<file path="src/rtl/nandy_seq_defs.sv">
// Shared definitions for the cycle sequencer: state encodings and
// fixed instruction values.
package nandy_seq_defs;

    typedef enum logic [1:0] {
        ST_FETCH = 2'd0,
        ST_EXEC0 = 2'd1,
        ST_EXEC1 = 2'd2,
        ST_INTR  = 2'd3
    } seq_state_t;

    localparam logic [7:0] INT_VEC_DEFAULT = 8'hF0;
    localparam logic [7:0] INST_RESET      = 8'h00;

endpackage

</file>
<file path="src/rtl/sync_ff.sv">
// Multi-stage synchronizer for a single asynchronous level input.
// STAGES flops deep (1..3); all stages clear on rst.
module sync_ff #(
    parameter int STAGES = 2
) (
    input  logic clk,
    input  logic rst,
    input  logic d_i,
    output logic q_o
);

    logic [STAGES-1:0] sync_q;

    // Shift the asynchronous level through the synchronizer chain.
    always_ff @(posedge clk or posedge rst) begin
        if (rst) begin
            sync_q <= '0;
        end else begin
            sync_q[0] <= d_i;
            for (int i = 1; i < STAGES; i++) begin
                sync_q[i] <= sync_q[i-1];
            end
        end
    end

    assign q_o = sync_q[STAGES-1];

endmodule

</file>
<file path="src/rtl/cycle_sequencer.sv">
// Instruction fetch/execute sequencer feeding the combinational control
// decoder. Handles memory wait states, the interrupt-enable flag and
// injection of the interrupt instruction between instructions.
// Optional single-step mode: define SEQ_SINGLE_STEP_EN to add the
// step input and halted output.
module cycle_sequencer
    import nandy_seq_defs::*;
#(
    parameter logic [7:0] INT_VEC     = INT_VEC_DEFAULT,
    parameter int         SYNC_STAGES = 2
) (
    input  logic       clk,
    input  logic       rst,
    input  logic [7:0] inst_in,
    input  logic       mem_ready,
    input  logic       two_cycle,
    input  logic       mem_access,
    input  logic       cli,
    input  logic       sti,
    input  logic       irq,
`ifdef SEQ_SINGLE_STEP_EN
    input  logic       step,
    output logic       halted,
`endif
    output logic [7:0] inst,
    output logic       cycle,
    output logic       fetch_req,
    output logic       exec_en,
    output logic       pc_inc,
    output logic       int_ack,
    output logic       int_en
);

    seq_state_t state_q;
    logic [7:0] inst_q;
    logic       int_en_q;
    logic       irq_sync;
    logic       mem_stall;
    logic       in_exec;
    logic       eoi;
    logic       take_int;
    logic       fetch_ok;

    sync_ff #(
        .STAGES(SYNC_STAGES)
    ) u_irq_sync (
        .clk (clk),
        .rst (rst),
        .d_i (irq),
        .q_o (irq_sync)
    );

    assign mem_stall = mem_access && !mem_ready;
    assign in_exec   = (state_q == ST_EXEC0) || (state_q == ST_EXEC1);
    assign exec_en   = in_exec && !mem_stall;
    assign eoi       = exec_en && ((state_q == ST_EXEC1) || !two_cycle);
    // Interrupt decision uses the flag as it stood before this clock's cli/sti.
    assign take_int  = irq_sync && int_en_q;

`ifdef SEQ_SINGLE_STEP_EN
    logic step_q;
    logic armed_q;
    logic armed_d;
    logic step_rise;

    assign step_rise = step && !step_q;
    // A step edge arriving on the EOI clock still arms the next fetch.
    assign armed_d   = step_rise ? 1'b1 : (eoi ? 1'b0 : armed_q);
    assign fetch_ok  = armed_q;
    assign halted    = (state_q == ST_FETCH) && !armed_q && !rst;

    // Track step edges and hold the fetch permission until the next EOI.
    always_ff @(posedge clk or posedge rst) begin
        if (rst) begin
            step_q  <= 1'b0;
            armed_q <= 1'b0;
        end else begin
            step_q  <= step;
            armed_q <= armed_d;
        end
    end
`else
    assign fetch_ok = 1'b1;
`endif

    // Main sequencing FSM: state, instruction register and interrupt enable.
    always_ff @(posedge clk or posedge rst) begin
        if (rst) begin
            state_q  <= ST_FETCH;
            inst_q   <= INST_RESET;
            int_en_q <= 1'b0;
        end else begin
            if (exec_en) begin
                if (cli) begin
                    int_en_q <= 1'b0;
                end else if (sti) begin
                    int_en_q <= 1'b1;
                end
            end
            case (state_q)
                ST_FETCH: begin
                    if (fetch_ok && mem_ready) begin
                        inst_q  <= inst_in;
                        state_q <= ST_EXEC0;
                    end
                end
                ST_EXEC0: begin
                    if (exec_en) begin
                        if (two_cycle) begin
                            state_q <= ST_EXEC1;
                        end else begin
                            state_q <= take_int ? ST_INTR : ST_FETCH;
                        end
                    end
                end
                ST_EXEC1: begin
                    if (exec_en) begin
                        state_q <= take_int ? ST_INTR : ST_FETCH;
                    end
                end
                ST_INTR: begin
                    inst_q   <= INT_VEC;
                    int_en_q <= 1'b0;
                    state_q  <= ST_EXEC0;
                end
                default: state_q <= ST_FETCH;
            endcase
        end
    end

    assign inst      = inst_q;
    assign int_en    = int_en_q;
    assign cycle     = (state_q == ST_EXEC1);
    assign int_ack   = (state_q == ST_INTR);
    assign fetch_req = (state_q == ST_FETCH) && fetch_ok && !rst;
    assign pc_inc    = eoi;

endmodule
</file>
<file path="config.mk">
export PLATFORM = ihp-sg13g2
export DESIGN_NAME = cycle_sequencer
export DESIGN_NICKNAME = d
export VERILOG_FILES = /design/src/rtl/nandy_seq_defs.sv /design/src/rtl/sync_ff.sv /design/src/rtl/cycle_sequencer.sv
export SDC_FILE = /design/constraint.sdc
export NUM_CORES = 1
export LEC_CHECK = 0
export BUFFER_PORTS_ARGS = -buffer_cell sg13g2_buf_4
export CORE_AREA = 20 20 83 86
export DETAILED_ROUTE_END_ITERATION = 10
export DIE_AREA = 0 0 103 106
export GPL_TIMING_DRIVEN = 0
export PLACE_DENSITY_LB_ADDON = 0.15
export SETUP_SLACK_MARGIN = 0.02
export SLEW_MARGIN = 10
export SYNTH_ARGS = -nofsm -noshare
export SYNTH_HDL_FRONTEND = slang
export SYNTH_SLANG_ARGS = --single-unit
export TNS_END_PERCENT = 10
</file>
<file path="constraint.sdc">
create_clock -name clk -period 0.8 [get_ports clk]
set_input_delay 0.16 -clock clk [delete_from_list [all_inputs] [get_ports clk]]
set_output_delay 0.16 -clock clk [all_outputs]
set_load 0.02 [all_outputs]
</file>
<file path="ihp-sg13g2_excerpts/config.mk">
# From ihp-sg13g2/config.mk (excerpt)
# The design's config.mk overrides what is set with ?=.
export DONT_USE_CELLS += \
sg13g2_lgcp_1 \
sg13g2_sighold \
sg13g2_slgcp_1 \
sg13g2_dfrbp_2
export MIN_ROUTING_LAYER    ?= Metal2
export MAX_ROUTING_LAYER    ?= Metal5
</file>
<file path="ihp-sg13g2_excerpts/tech.lef">
# From ihp-sg13g2/lef/sg13g2_tech.lef (excerpt)
LAYER Metal1
  TYPE ROUTING ;
  DIRECTION HORIZONTAL ;
  PITCH 0.42 ;
  WIDTH 0.16 ;
END Metal1
LAYER Metal2
  TYPE ROUTING ;
  DIRECTION VERTICAL ;
  PITCH 0.48 ;
  WIDTH 0.20 ;
END Metal2
LAYER Metal3
  TYPE ROUTING ;
  DIRECTION HORIZONTAL ;
  PITCH 0.42 ;
  WIDTH 0.20 ;
END Metal3
LAYER Metal4
  TYPE ROUTING ;
  DIRECTION VERTICAL ;
  PITCH 0.48 ;
  WIDTH 0.20 ;
END Metal4
LAYER Metal5
  TYPE ROUTING ;
  DIRECTION HORIZONTAL ;
  PITCH 0.42 ;
  WIDTH 0.20 ;
END Metal5
# From ihp-sg13g2/lef/sg13g2_stdcell.lef (excerpt)
SITE CoreSite
  CLASS CORE ;
  SIZE 0.48 BY 3.78 ;
END CoreSite
</file>
<file path="ihp-sg13g2_excerpts/setRC.tcl">
# From ihp-sg13g2/setRC.tcl (excerpt)
# Resistance in kohm and capacitance in pF, per um of wire. Final timing uses extracted values instead.
set_layer_rc -layer Metal2 -resistance 2.53519E-03 -capacitance 1.69121E-04
set_layer_rc -layer Metal3 -resistance 1.54329E-03 -capacitance 1.82832E-04
set_layer_rc -layer Metal4 -resistance 6.31424E-04 -capacitance 1.66454E-04
set_layer_rc -layer Metal5 -resistance 6.84051E-04 -capacitance 8.57431E-05
set_wire_rc -signal -resistance 2.07259E-03 -capacitance 1.73072E-04
set_wire_rc -clock -resistance 2.48603E-03 -capacitance 1.44812E-04
</file>
<file path="ihp-sg13g2_excerpts/cells.lib">
/* Excerpt of the cell library that the flow read, with its values unchanged. It holds, for a
   selection of cell families, the type with the most total area after synthesis of the first run.
   It also covers part of the worst setup path after synthesis of the first run. Some of that path's
   arcs have their delay table, with only the index points near the path's slews and loads. Of an
   arc's conditions, only those that set its delay on the path are kept. Other cells, attributes and
   tables are omitted. */
/* ihp-sg13g2/lib/sg13g2_stdcell_typ_1p20V_25C.lib */
library (sg13g2_stdcell_typ_1p20V_25C) {
  delay_model : table_lookup;
  capacitive_load_unit (1,pf);
  leakage_power_unit : "1pW";
  time_unit : "1ns";
  voltage_unit : "1V";
  input_threshold_pct_fall : 50;
  input_threshold_pct_rise : 50;
  nom_temperature : 25;
  nom_voltage : 1.2;
  output_threshold_pct_fall : 50;
  output_threshold_pct_rise : 50;
  slew_lower_threshold_pct_fall : 20;
  slew_lower_threshold_pct_rise : 20;
  slew_upper_threshold_pct_fall : 80;
  slew_upper_threshold_pct_rise : 80;
  operating_conditions (sg13g2_stdcell_typ_1p20V_25C) {
    process : 1;
    temperature : 25;
    voltage : 1.2;
  }
  lu_table_template (TIMING_DELAY_7x7ds1) {
    variable_1 : input_net_transition;
    variable_2 : total_output_net_capacitance;
  }
  cell (sg13g2_a21o_1) {
    area : 12.7008;
    cell_leakage_power : 158.296;
    pin (X) {
      direction : "output";
      function : "((A1*A2)+B1)";
    }
    pin (A1) {
      direction : "input";
      capacitance : 0.00271758;
    }
    pin (A2) {
      direction : "input";
      capacitance : 0.00280734;
    }
    pin (B1) {
      direction : "input";
      capacitance : 0.00263163;
    }
  }
  cell (sg13g2_and2_1) {
    area : 9.072;
    pin (X) {
      direction : "output";
      function : "(A*B)";
      timing () {
        related_pin : "B";
        timing_sense : positive_unate;
        timing_type : combinational;
        cell_rise (TIMING_DELAY_7x7ds1) {
          index_1 ("0.0186, 0.0966");
          index_2 ("0.001, 0.0234, 0.039");
          values ( \
            "0.0708644, 0.139707, 0.183297", \
            "0.101782, 0.171414, 0.21506" \
          );
        }
      }
    }
    pin (A) {
      direction : "input";
      capacitance : 0.00254256;
    }
    pin (B) {
      direction : "input";
      capacitance : 0.00253612;
    }
  }
  cell (sg13g2_buf_8) {
    area : 23.5872;
    cell_leakage_power : 692.69;
    pin (X) {
      direction : "output";
      function : "A";
    }
    pin (A) {
      direction : "input";
      capacitance : 0.00856578;
    }
  }
  cell (sg13g2_dfrbpq_1) {
    area : 48.9888;
    cell_leakage_power : 510.516;
    pin (Q) {
      direction : "output";
      function : "IQ";
      timing () {
        related_pin : "CLK";
        timing_sense : non_unate;
        timing_type : rising_edge;
        cell_rise (TIMING_DELAY_7x7ds1) {
          index_1 ("0.0186, 0.0966, 0.174");
          index_2 ("0.001, 0.0234");
          values ( \
            "0.156312, 0.221556", \
            "0.193883, 0.259702", \
            "0.219552, 0.28525" \
          );
        }
      }
    }
    pin (CLK) {
      direction : "input";
      capacitance : 0.00276968;
    }
    pin (D) {
      direction : "input";
      capacitance : 0.00141962;
    }
    pin (RESET_B) {
      direction : "input";
      capacitance : 0.00508666;
    }
    ff (IQ,IQN) {
      clear : "RESET_B'";
      clocked_on : "CLK";
      next_state : "D";
    }
  }
  cell (sg13g2_mux2_1) {
    area : 18.144;
    cell_leakage_power : 246.339;
    pin (X) {
      direction : "output";
      function : "(!S*A0)+(S*A1)";
    }
    pin (A0) {
      direction : "input";
      capacitance : 0.00278055;
    }
    pin (A1) {
      direction : "input";
      capacitance : 0.00288461;
    }
    pin (S) {
      direction : "input";
      capacitance : 0.00505031;
    }
  }
  cell (sg13g2_nand2b_1) {
    area : 9.072;
    pin (Y) {
      direction : "output";
      function : "!(!A_N*B)";
      timing () {
        related_pin : "B";
        timing_sense : negative_unate;
        timing_type : combinational;
        cell_fall (TIMING_DELAY_7x7ds1) {
          index_1 ("0.0186, 0.0966, 0.174");
          index_2 ("0.001, 0.0234");
          values ( \
            "0.0378554, 0.132506", \
            "0.0611691, 0.167966", \
            "0.0754259, 0.198831" \
          );
        }
      }
    }
    pin (A_N) {
      direction : "input";
      capacitance : 0.00224218;
    }
    pin (B) {
      direction : "input";
      capacitance : 0.00302537;
    }
  }
  cell (sg13g2_nand3b_1) {
    area : 12.7008;
    cell_leakage_power : 134.524;
    pin (Y) {
      direction : "output";
      function : "!(!A_N*B*C)";
    }
    pin (A_N) {
      direction : "input";
      capacitance : 0.00222256;
    }
    pin (B) {
      direction : "input";
      capacitance : 0.00297309;
    }
    pin (C) {
      direction : "input";
      capacitance : 0.00298984;
    }
  }
  cell (sg13g2_o21ai_1) {
    area : 9.072;
    pin (Y) {
      direction : "output";
      function : "!((A1+A2)*B1)";
      timing () {
        related_pin : "B1";
        timing_sense : negative_unate;
        timing_type : combinational;
        when : "(!A1 * A2)";
        cell_rise (TIMING_DELAY_7x7ds1) {
          index_1 ("0.0966, 0.174, 0.3294");
          index_2 ("0.001, 0.0234");
          values ( \
            "0.049992, 0.147256", \
            "0.0625123, 0.18345", \
            "0.0802571, 0.241576" \
          );
        }
      }
    }
    pin (A1) {
      direction : "input";
      capacitance : 0.00337155;
    }
    pin (A2) {
      direction : "input";
      capacitance : 0.0033406;
    }
    pin (B1) {
      direction : "input";
      capacitance : 0.00320963;
    }
  }
}
</file>
# The excerpt's cells in the synthesized netlist of the first run
# synth_cells_by_type
lib_cell,n,total_area_um2
dfrbpq_1,13,636.9
a21o_1,6,76.2
mux2_1,4,72.6
buf_8,3,70.8
nand3b_1,5,63.5
nand2b_1,4,36.3
o21ai_1,4,36.3
and2_1,1,9.1
other types (13),38,337.3
all cells,78,1338.8

# Cell delays on the worst setup path before layout of the first run
# OpenSTA, ideal clock, no wires.
# synth_path_start
path_type,reg2out
launch_clock_arrival_ns,0.0000
# synth_path_arcs
lib_cell,pins,edges,in_slew_ns,fanout,load_cap_pF,arc_delay_ns,out_arrival_ns
dfrbpq_1,CLK->Q,rise->rise,0.0000,3,0.0139,0.1848,0.1848
buf_8,A->X,rise->rise,0.0667,10,0.0298,0.0905,0.2754
nand2b_1,B->Y,rise->fall,0.0304,5,0.0151,0.1020,0.3773
o21ai_1,B1->Y,fall->rise,0.0995,1,0.0026,0.0574,0.4348
and2_1,B->X,rise->rise,0.0703,1,0.0200,0.1502,0.5850
# synth_path_end
arrival_time_ns,0.5850
required_time_ns,0.6400
slack_ns,0.0550

==> impl_metrics.env, run 1 <==
export IMPL_total_power_uw=3200
export IMPL_leakage_uw=0.126
export IMPL_synth_top_area_share_pct=47.6
export IMPL_finalSetupViolations=12
export IMPL_worst_slack_ns=-0.242
export IMPL_portBuffers=29
export IMPL_path_cells="buf_2 -> nand2b_2 -> o21ai_1 -> and2_1 -> buf_8"
export IMPL_synth_main_ff_cell="dfrbpq_1"
export IMPL_ys_seq_area_share_pct=47.6
export IMPL_cts_max_level=1
export IMPL_synth_seq_cells=13
export IMPL_numCtsBuffers=3
export IMPL_ys_types=21
export IMPL_clk_latency_ns=0.18
export IMPL_antenna_cells=0
export IMPL_grt_max_degree=9
export IMPL_ir_drop_v=0.0139
export IMPL_routed_wl_um=3040
export IMPL_combPwrFrac_pct=51.0
export IMPL_fmax_mhz=960
export IMPL_finalSetupTns_ns=-1.20
export IMPL_std_cell_rows=16
export IMPL_synthTopCellsByArea="dfrbpq_1 (48%), a21o_1 (5.7%), a21oi_1 (5.4%)"
export IMPL_route_metal3_wl_um=1370
export IMPL_vias=667
export IMPL_wl_metal2_um=1670
export IMPL_cts_sinks=13
export IMPL_wl_per_cell_um=25.3
export IMPL_drv_slew=0
export IMPL_reg2reg_depth=5
export IMPL_ant_nets=0
export IMPL_avgSynthCellArea_um2=17.2
export IMPL_fin_crit_ns=1.04
export IMPL_drc=0
export IMPL_n_fill_cell=225
export IMPL_critPathTopFamily="simple AND/OR/NAND/NOR gates"
export IMPL_max_slew_margin_pct=90.4
export IMPL_top_level_ports=30
export IMPL_die_area_um2=10900
export IMPL_coreArea_um2=3770
export IMPL_die_y_um=106
export IMPL_slowest_stage="dfrbpq_2"
export IMPL_drive_above_1_share_pct=40.8
export IMPL_metal4_usage_pct=0
export IMPL_grt_pass1_wl_um=4800
export IMPL_top_usage_layer="Metal2"
export IMPL_end_kind="primary output"
export IMPL_finClkSkew_ns=0.00240
export IMPL_maxCapViolCount=0
export IMPL_clockPowerShare_pct=6.8
export IMPL_tap_cell_count=0
export IMPL_grt_overflow=0
export IMPL_grtUsagemetal2_pct=10.3
export IMPL_drtIter0Drc=49
export IMPL_status="complete, but fails checks"
export IMPL_antenna_found_initial=0
export IMPL_regToRegStartpoint="state_q[1]"
export IMPL_final_util_pct=52.8
export IMPL_grt_pass1_vias=733
export IMPL_nets=137
export IMPL_seqPwrFrac_pct=42.2
export IMPL_via_per_inst=5.56
export IMPL_first_pass_iters=4
export IMPL_ys_warn_count=1
export IMPL_yosys_area_top_type="dfrbpq_1"
export IMPL_areaGrowthSynthToFinish_pct=48.9
export IMPL_worstPathMaxFanout=2
export IMPL_metal3_usage_pct=6.29
export IMPL_synthesis_area_um2=1340
export IMPL_whs_ns=0.0598
export IMPL_p_sw_uw=954
export IMPL_cts_tree="built"
export IMPL_hold_class="in2reg"
export IMPL_p_int_uw=2250
export IMPL_max_stage_delay_ns=0.21
export IMPL_hpwl_um=2380
export IMPL_grt_use_total_pct=4.00
export IMPL_cp_start_kind="register"
export IMPL_power_density_nw_per_um2=1610
export IMPL_synthCells=78
export IMPL_gp_congestion=0.529
export IMPL_finalCritPeriodShare_pct=130
export IMPL_worst_slew_pin_slew_ns=0.241
export IMPL_clkTransAtPathRegs_ns=0.08
export IMPL_final_common_cell="buf_4"
export IMPL_clockRootBuffer="buf_2"
export IMPL_fanout_violations=0
export IMPL_hold_viol_final=0
export IMPL_syn_nets=94
export IMPL_pre_cts_ws_ns=-0.251
export IMPL_crit_type="reg2out"
export IMPL_final_cell_mix="buf_4 (28), dfrbpq_1 (11), inv_1 (8), a21oi_1 (7), a21o_1 (6)"
export IMPL_floorplan_initialDensity_pct=35.5
export IMPL_metal4_length_um=1
export IMPL_switching_share_pct=29.8
export IMPL_worstHoldStart="irq"
export IMPL_critPathArrivalTime_ns=0.88
export IMPL_cp_num_buf_inv=2
export IMPL_whs_endpoint="u_irq_sync.sync_q[0]"
export IMPL_die_w_um=103
export IMPL_clockBufferDepth=2
export IMPL_worstPathRequired_ns=0.64
export IMPL_hold_path_cell_count=1
export IMPL_violations="negative setup slack"
export IMPL_rsz0062_at_grt="true"
export IMPL_reg2reg_slack_ns=-0.06
export IMPL_reg2reg_to="inst[0]"
through the flow:
| stage | area, µm² | instances |
|---|---|---|
| floorplan | 1340 | 78 |
| detailed placement | 1800 | 112 |
| global placement | 1760 | 107 |
| finish | 1990 | 120 |
| CTS | 1920 | 118 |
| global route | 1990 | 120 |
cells by family after synthesis:
logic type | share of synthesized area, %
multiplexers | 5.42
AO/OA/AOI/OAI | 20.0
AND/OR/NAND/NOR | 17.9
flip-flops | 47.6
buffers and inverters | 9.08
synthesized netlist by cell type, types with 3 or more instances:
cell	n
nand3b_1	5
nand2_1	4
buf_8	3
dfrbpq_1	13
nand2b_1	4
nor2b_1	5
o21ai_1	4
mux2_1	4
a21o_1	6
a21oi_1	8
a22oi_1	5
inv_1	8
how the worst max path moves through the flow:
stage,cells past startpoint,startpoint,endpoint
after global routing,5,state_q[1],pc_inc
after global placement,4,state_q[0],pc_inc
after detailed placement,6,state_q[1],pc_inc
final,5,state_q[1],pc_inc
after CTS,5,state_q[1],pc_inc
after floorplan,4,state_q[1],pc_inc
final cells by class:
class                      count  area (µm²)  area share (%)
sequential                    13         640            32.1
multi-input combinational     53         604            30.3
timing repair buffer          38         590            29.6
buffer                         3        70.8            3.55
inverter                       9        56.2            2.82
clock buffer                   3        27.2            1.36
clock inverter                 1        5.44           0.273
power groups by stage:
stage                     combinational (µW)  sequential (µW)  clock, µW
after detailed placement                1330             1360          0
after floorplan                          700             1430          0
after global routing                    1750             1370        248
final                                   1630             1350        217
after CTS                               1510             1350        218
after global placement                  1290             1350          0
state kept, by name, summed over array words and instances (netlist names):
name and count:
inst 8, u_irq_sync.sync_q 2, int_en 1, state_q 2
per-layer routing:
metal	vias up	share of wire, %
Metal5	-	0
Metal1	366	-
Metal3	2	45
Metal4	0	0.033
Metal2	299	55
repair_timing:
| item | in CTS | in global routing |
|---|---|---|
| resized for setup | 12 | 8 |
| setup buffers | 2 | 2 |
| endpoints found under the hold margin | 0 | 0 |
| setup endpoints to repair | 16 | 17 |
| pin swaps | 3 | 9 |
| hold buffers | 0 | 0 |
Note: power is estimated with default switching activity, not from simulation.
==> run 2, diff against run 1 <==
==> constraint.sdc (replaced) <==
create_clock -name clk -period 0.8 [get_ports clk]
set_input_delay 0.04 -clock clk [delete_from_list [all_inputs] [get_ports clk]]
set_output_delay 0.04 -clock clk [all_outputs]
set_load 0.02 [all_outputs]
==> run 2 against run 1 <==
- the run still ends with negative setup slack unresolved
- first-iteration DRC count is 12% lower
- design area increased by 0.18%
- wire length down 0.63%
- via count decreased by 1.3%
- non-clock buffer count unchanged
- worst setup slack gained 0.13 ns
- maximum frequency grew 14%
- die area did not move
==> impl_metrics.env, run 2 (synthesis results as in run 1) <==
export IMPL_worst_slack_ns=-0.116
export IMPL_nets=137
export IMPL_worstHoldStart="sti"
export IMPL_hold_viol_final=0
export IMPL_grt_overflow=0
export IMPL_cp_start_kind="register"
export IMPL_hpwl_um=2380
export IMPL_portBuffers=29
export IMPL_std_cell_rows=16
export IMPL_grt_pass1_wl_um=4810
export IMPL_largest_register_ffs=8
export IMPL_finalSetupViolations=11
export IMPL_vias=658
export IMPL_cts_tree="built"
export IMPL_die_area_um2=10900
export IMPL_final_util_pct=52.9
export IMPL_fanout_violations=0
export IMPL_fin_crit_ns=0.916
export IMPL_die_w_um=103
export IMPL_grt_use_total_pct=4.01
export IMPL_worstPathMaxFanout=2
export IMPL_finClkSkew_ns=0.00146
export IMPL_hold_path_cell_count=4
export IMPL_final_area_um2=2000
export IMPL_gp_congestion=0.529
export IMPL_violations="negative setup slack"
export IMPL_clkTransAtPathRegs_ns=0.08
export IMPL_via_per_inst=5.48
export IMPL_final_cell_mix="buf_4 (28), dfrbpq_1 (11), inv_1 (9), a21oi_1 (7), a21o_1 (6)"
export IMPL_metal4_length_um=21
export IMPL_placed_area_um2=1800
export IMPL_critPathArrivalTime_ns=0.88
export IMPL_seq_area_um2=640
export IMPL_crit_type="reg2out"
export IMPL_coreArea_um2=3770
export IMPL_clockBufferDepth=2
export IMPL_first_pass_iters=4
export IMPL_antenna_cells=0
export IMPL_floorplan_initialDensity_pct=35.5
export IMPL_routed_wl_um=3020
export IMPL_grt_pass1_vias=739
export IMPL_fmax_mhz=1090
export IMPL_drtIter0Drc=43
export IMPL_cts_sinks=13
export IMPL_end_kind="primary output"
export IMPL_clockRootBuffer="buf_2"
export IMPL_grt_max_degree=9
export IMPL_power_density_nw_per_um2=1590
export IMPL_drv_slew=0
export IMPL_reg2reg_to="inst[0]"
export IMPL_final_common_cell="buf_4"
export IMPL_n_fill_cell=227
export IMPL_antenna_found_initial=0
export IMPL_maxCapViolCount=0
export IMPL_reg2reg_depth=4
export IMPL_regToRegStartpoint="state_q[0]"
export IMPL_multiInputGateArea_um2=604
export IMPL_die_y_um=106
export IMPL_hold_class="in2reg"
export IMPL_status="complete, but fails checks"
export IMPL_rsz0062_at_grt="true"
export IMPL_whs_endpoint="int_en"
export IMPL_max_slew_margin_pct=90.5
export IMPL_wl_per_cell_um=25.2
export IMPL_clk_latency_ns=0.18
export IMPL_ir_drop_v=0.0134
export IMPL_leakage_uw=0.125
export IMPL_worst_slew_pin_slew_ns=0.239
export IMPL_finalCritPeriodShare_pct=115
export IMPL_cts_max_level=1
export IMPL_route_metal3_wl_um=1360
export IMPL_tap_cell_count=0
export IMPL_reg2reg_slack_ns=-0.05
export IMPL_wl_metal2_um=1640
export IMPL_numCtsBuffers=3
export IMPL_areaGrowthSynthToFinish_pct=49.2
export IMPL_top_level_ports=30
export IMPL_drc=0
export IMPL_drive_above_1_share_pct=40.0
export IMPL_worstPathRequired_ns=0.76
export IMPL_ant_nets=0
==> run 2: worst max-delay path by stage <==
stage                    start       to  slack (ns)  cells past startpoint
floorplan           state_q[0]  inst[0]        0.12                      4
CTS                 state_q[1]   pc_inc       -0.13                      5
detailed placement  state_q[0]  inst[0]       -0.18                      4
finish              state_q[1]   pc_inc       -0.12                      5
global route        state_q[1]   pc_inc       -0.18                      5
global placement    state_q[0]  inst[3]       -0.01                      3
==> run 2: final cells by class <==
type / instances / share of cell area [%]
flip-flops and latches: 13 / 32.1
multi-input cells: 53 / 30.2
repair buffers: 38 / 30.0
plain buffers: 3 / 3.54
inverters: 9 / 2.54
clock buffers: 3 / 1.36
clock inverters: 1 / 0.272
==> run 2: power by group <==
part / internal (µW) / switching (µW)
registers: 1210 / 143
logic: 954 / 662
clock network: 79.4 / 137
==> run 2: routing by layer <==
layer | up-vias | share of wire [%] | GRT usage [%]
Metal1 | 367 | - | -
Metal2 | 287 | 54 | 10.3
Metal3 | 4 | 45 | 6.32
Metal4 | 0 | 0.70 | 0
Metal5 | - | 0 | 0
==> run 2: worst max-delay path, cell delays in order, from the launching register on <==
cell      delay [ns]
dfrbpq_2        0.21
buf_2           0.08
nand2b_2        0.11
o21ai_1         0.10
and2_1          0.12
buf_8           0.08
==> run 2: metrics by stage <==
stage                     hold WS (ns)  instances  worst slack, ns  TNS, ns  power (µW)
final                            0.101        120           -0.116   -0.500        3180
after global routing             0.103        120           -0.182    -1.40        3360
after CTS                        0.102        119           -0.133   -0.743        3080
after detailed placement         0.132        112           -0.180    -1.84        2680
after global placement           0.132        107          -0.0144  -0.0483        2640
after floorplan                 0.0722         78            0.119        0        2120
==> run 2: repair_timing <==
action,4_1_cts,5_1_grt
hold buffers,1,0
endpoints found under the hold margin,1,0
setup buffers,2,1
resized for setup,12,6
setup endpoints to repair,16,16
pin swaps,3,7
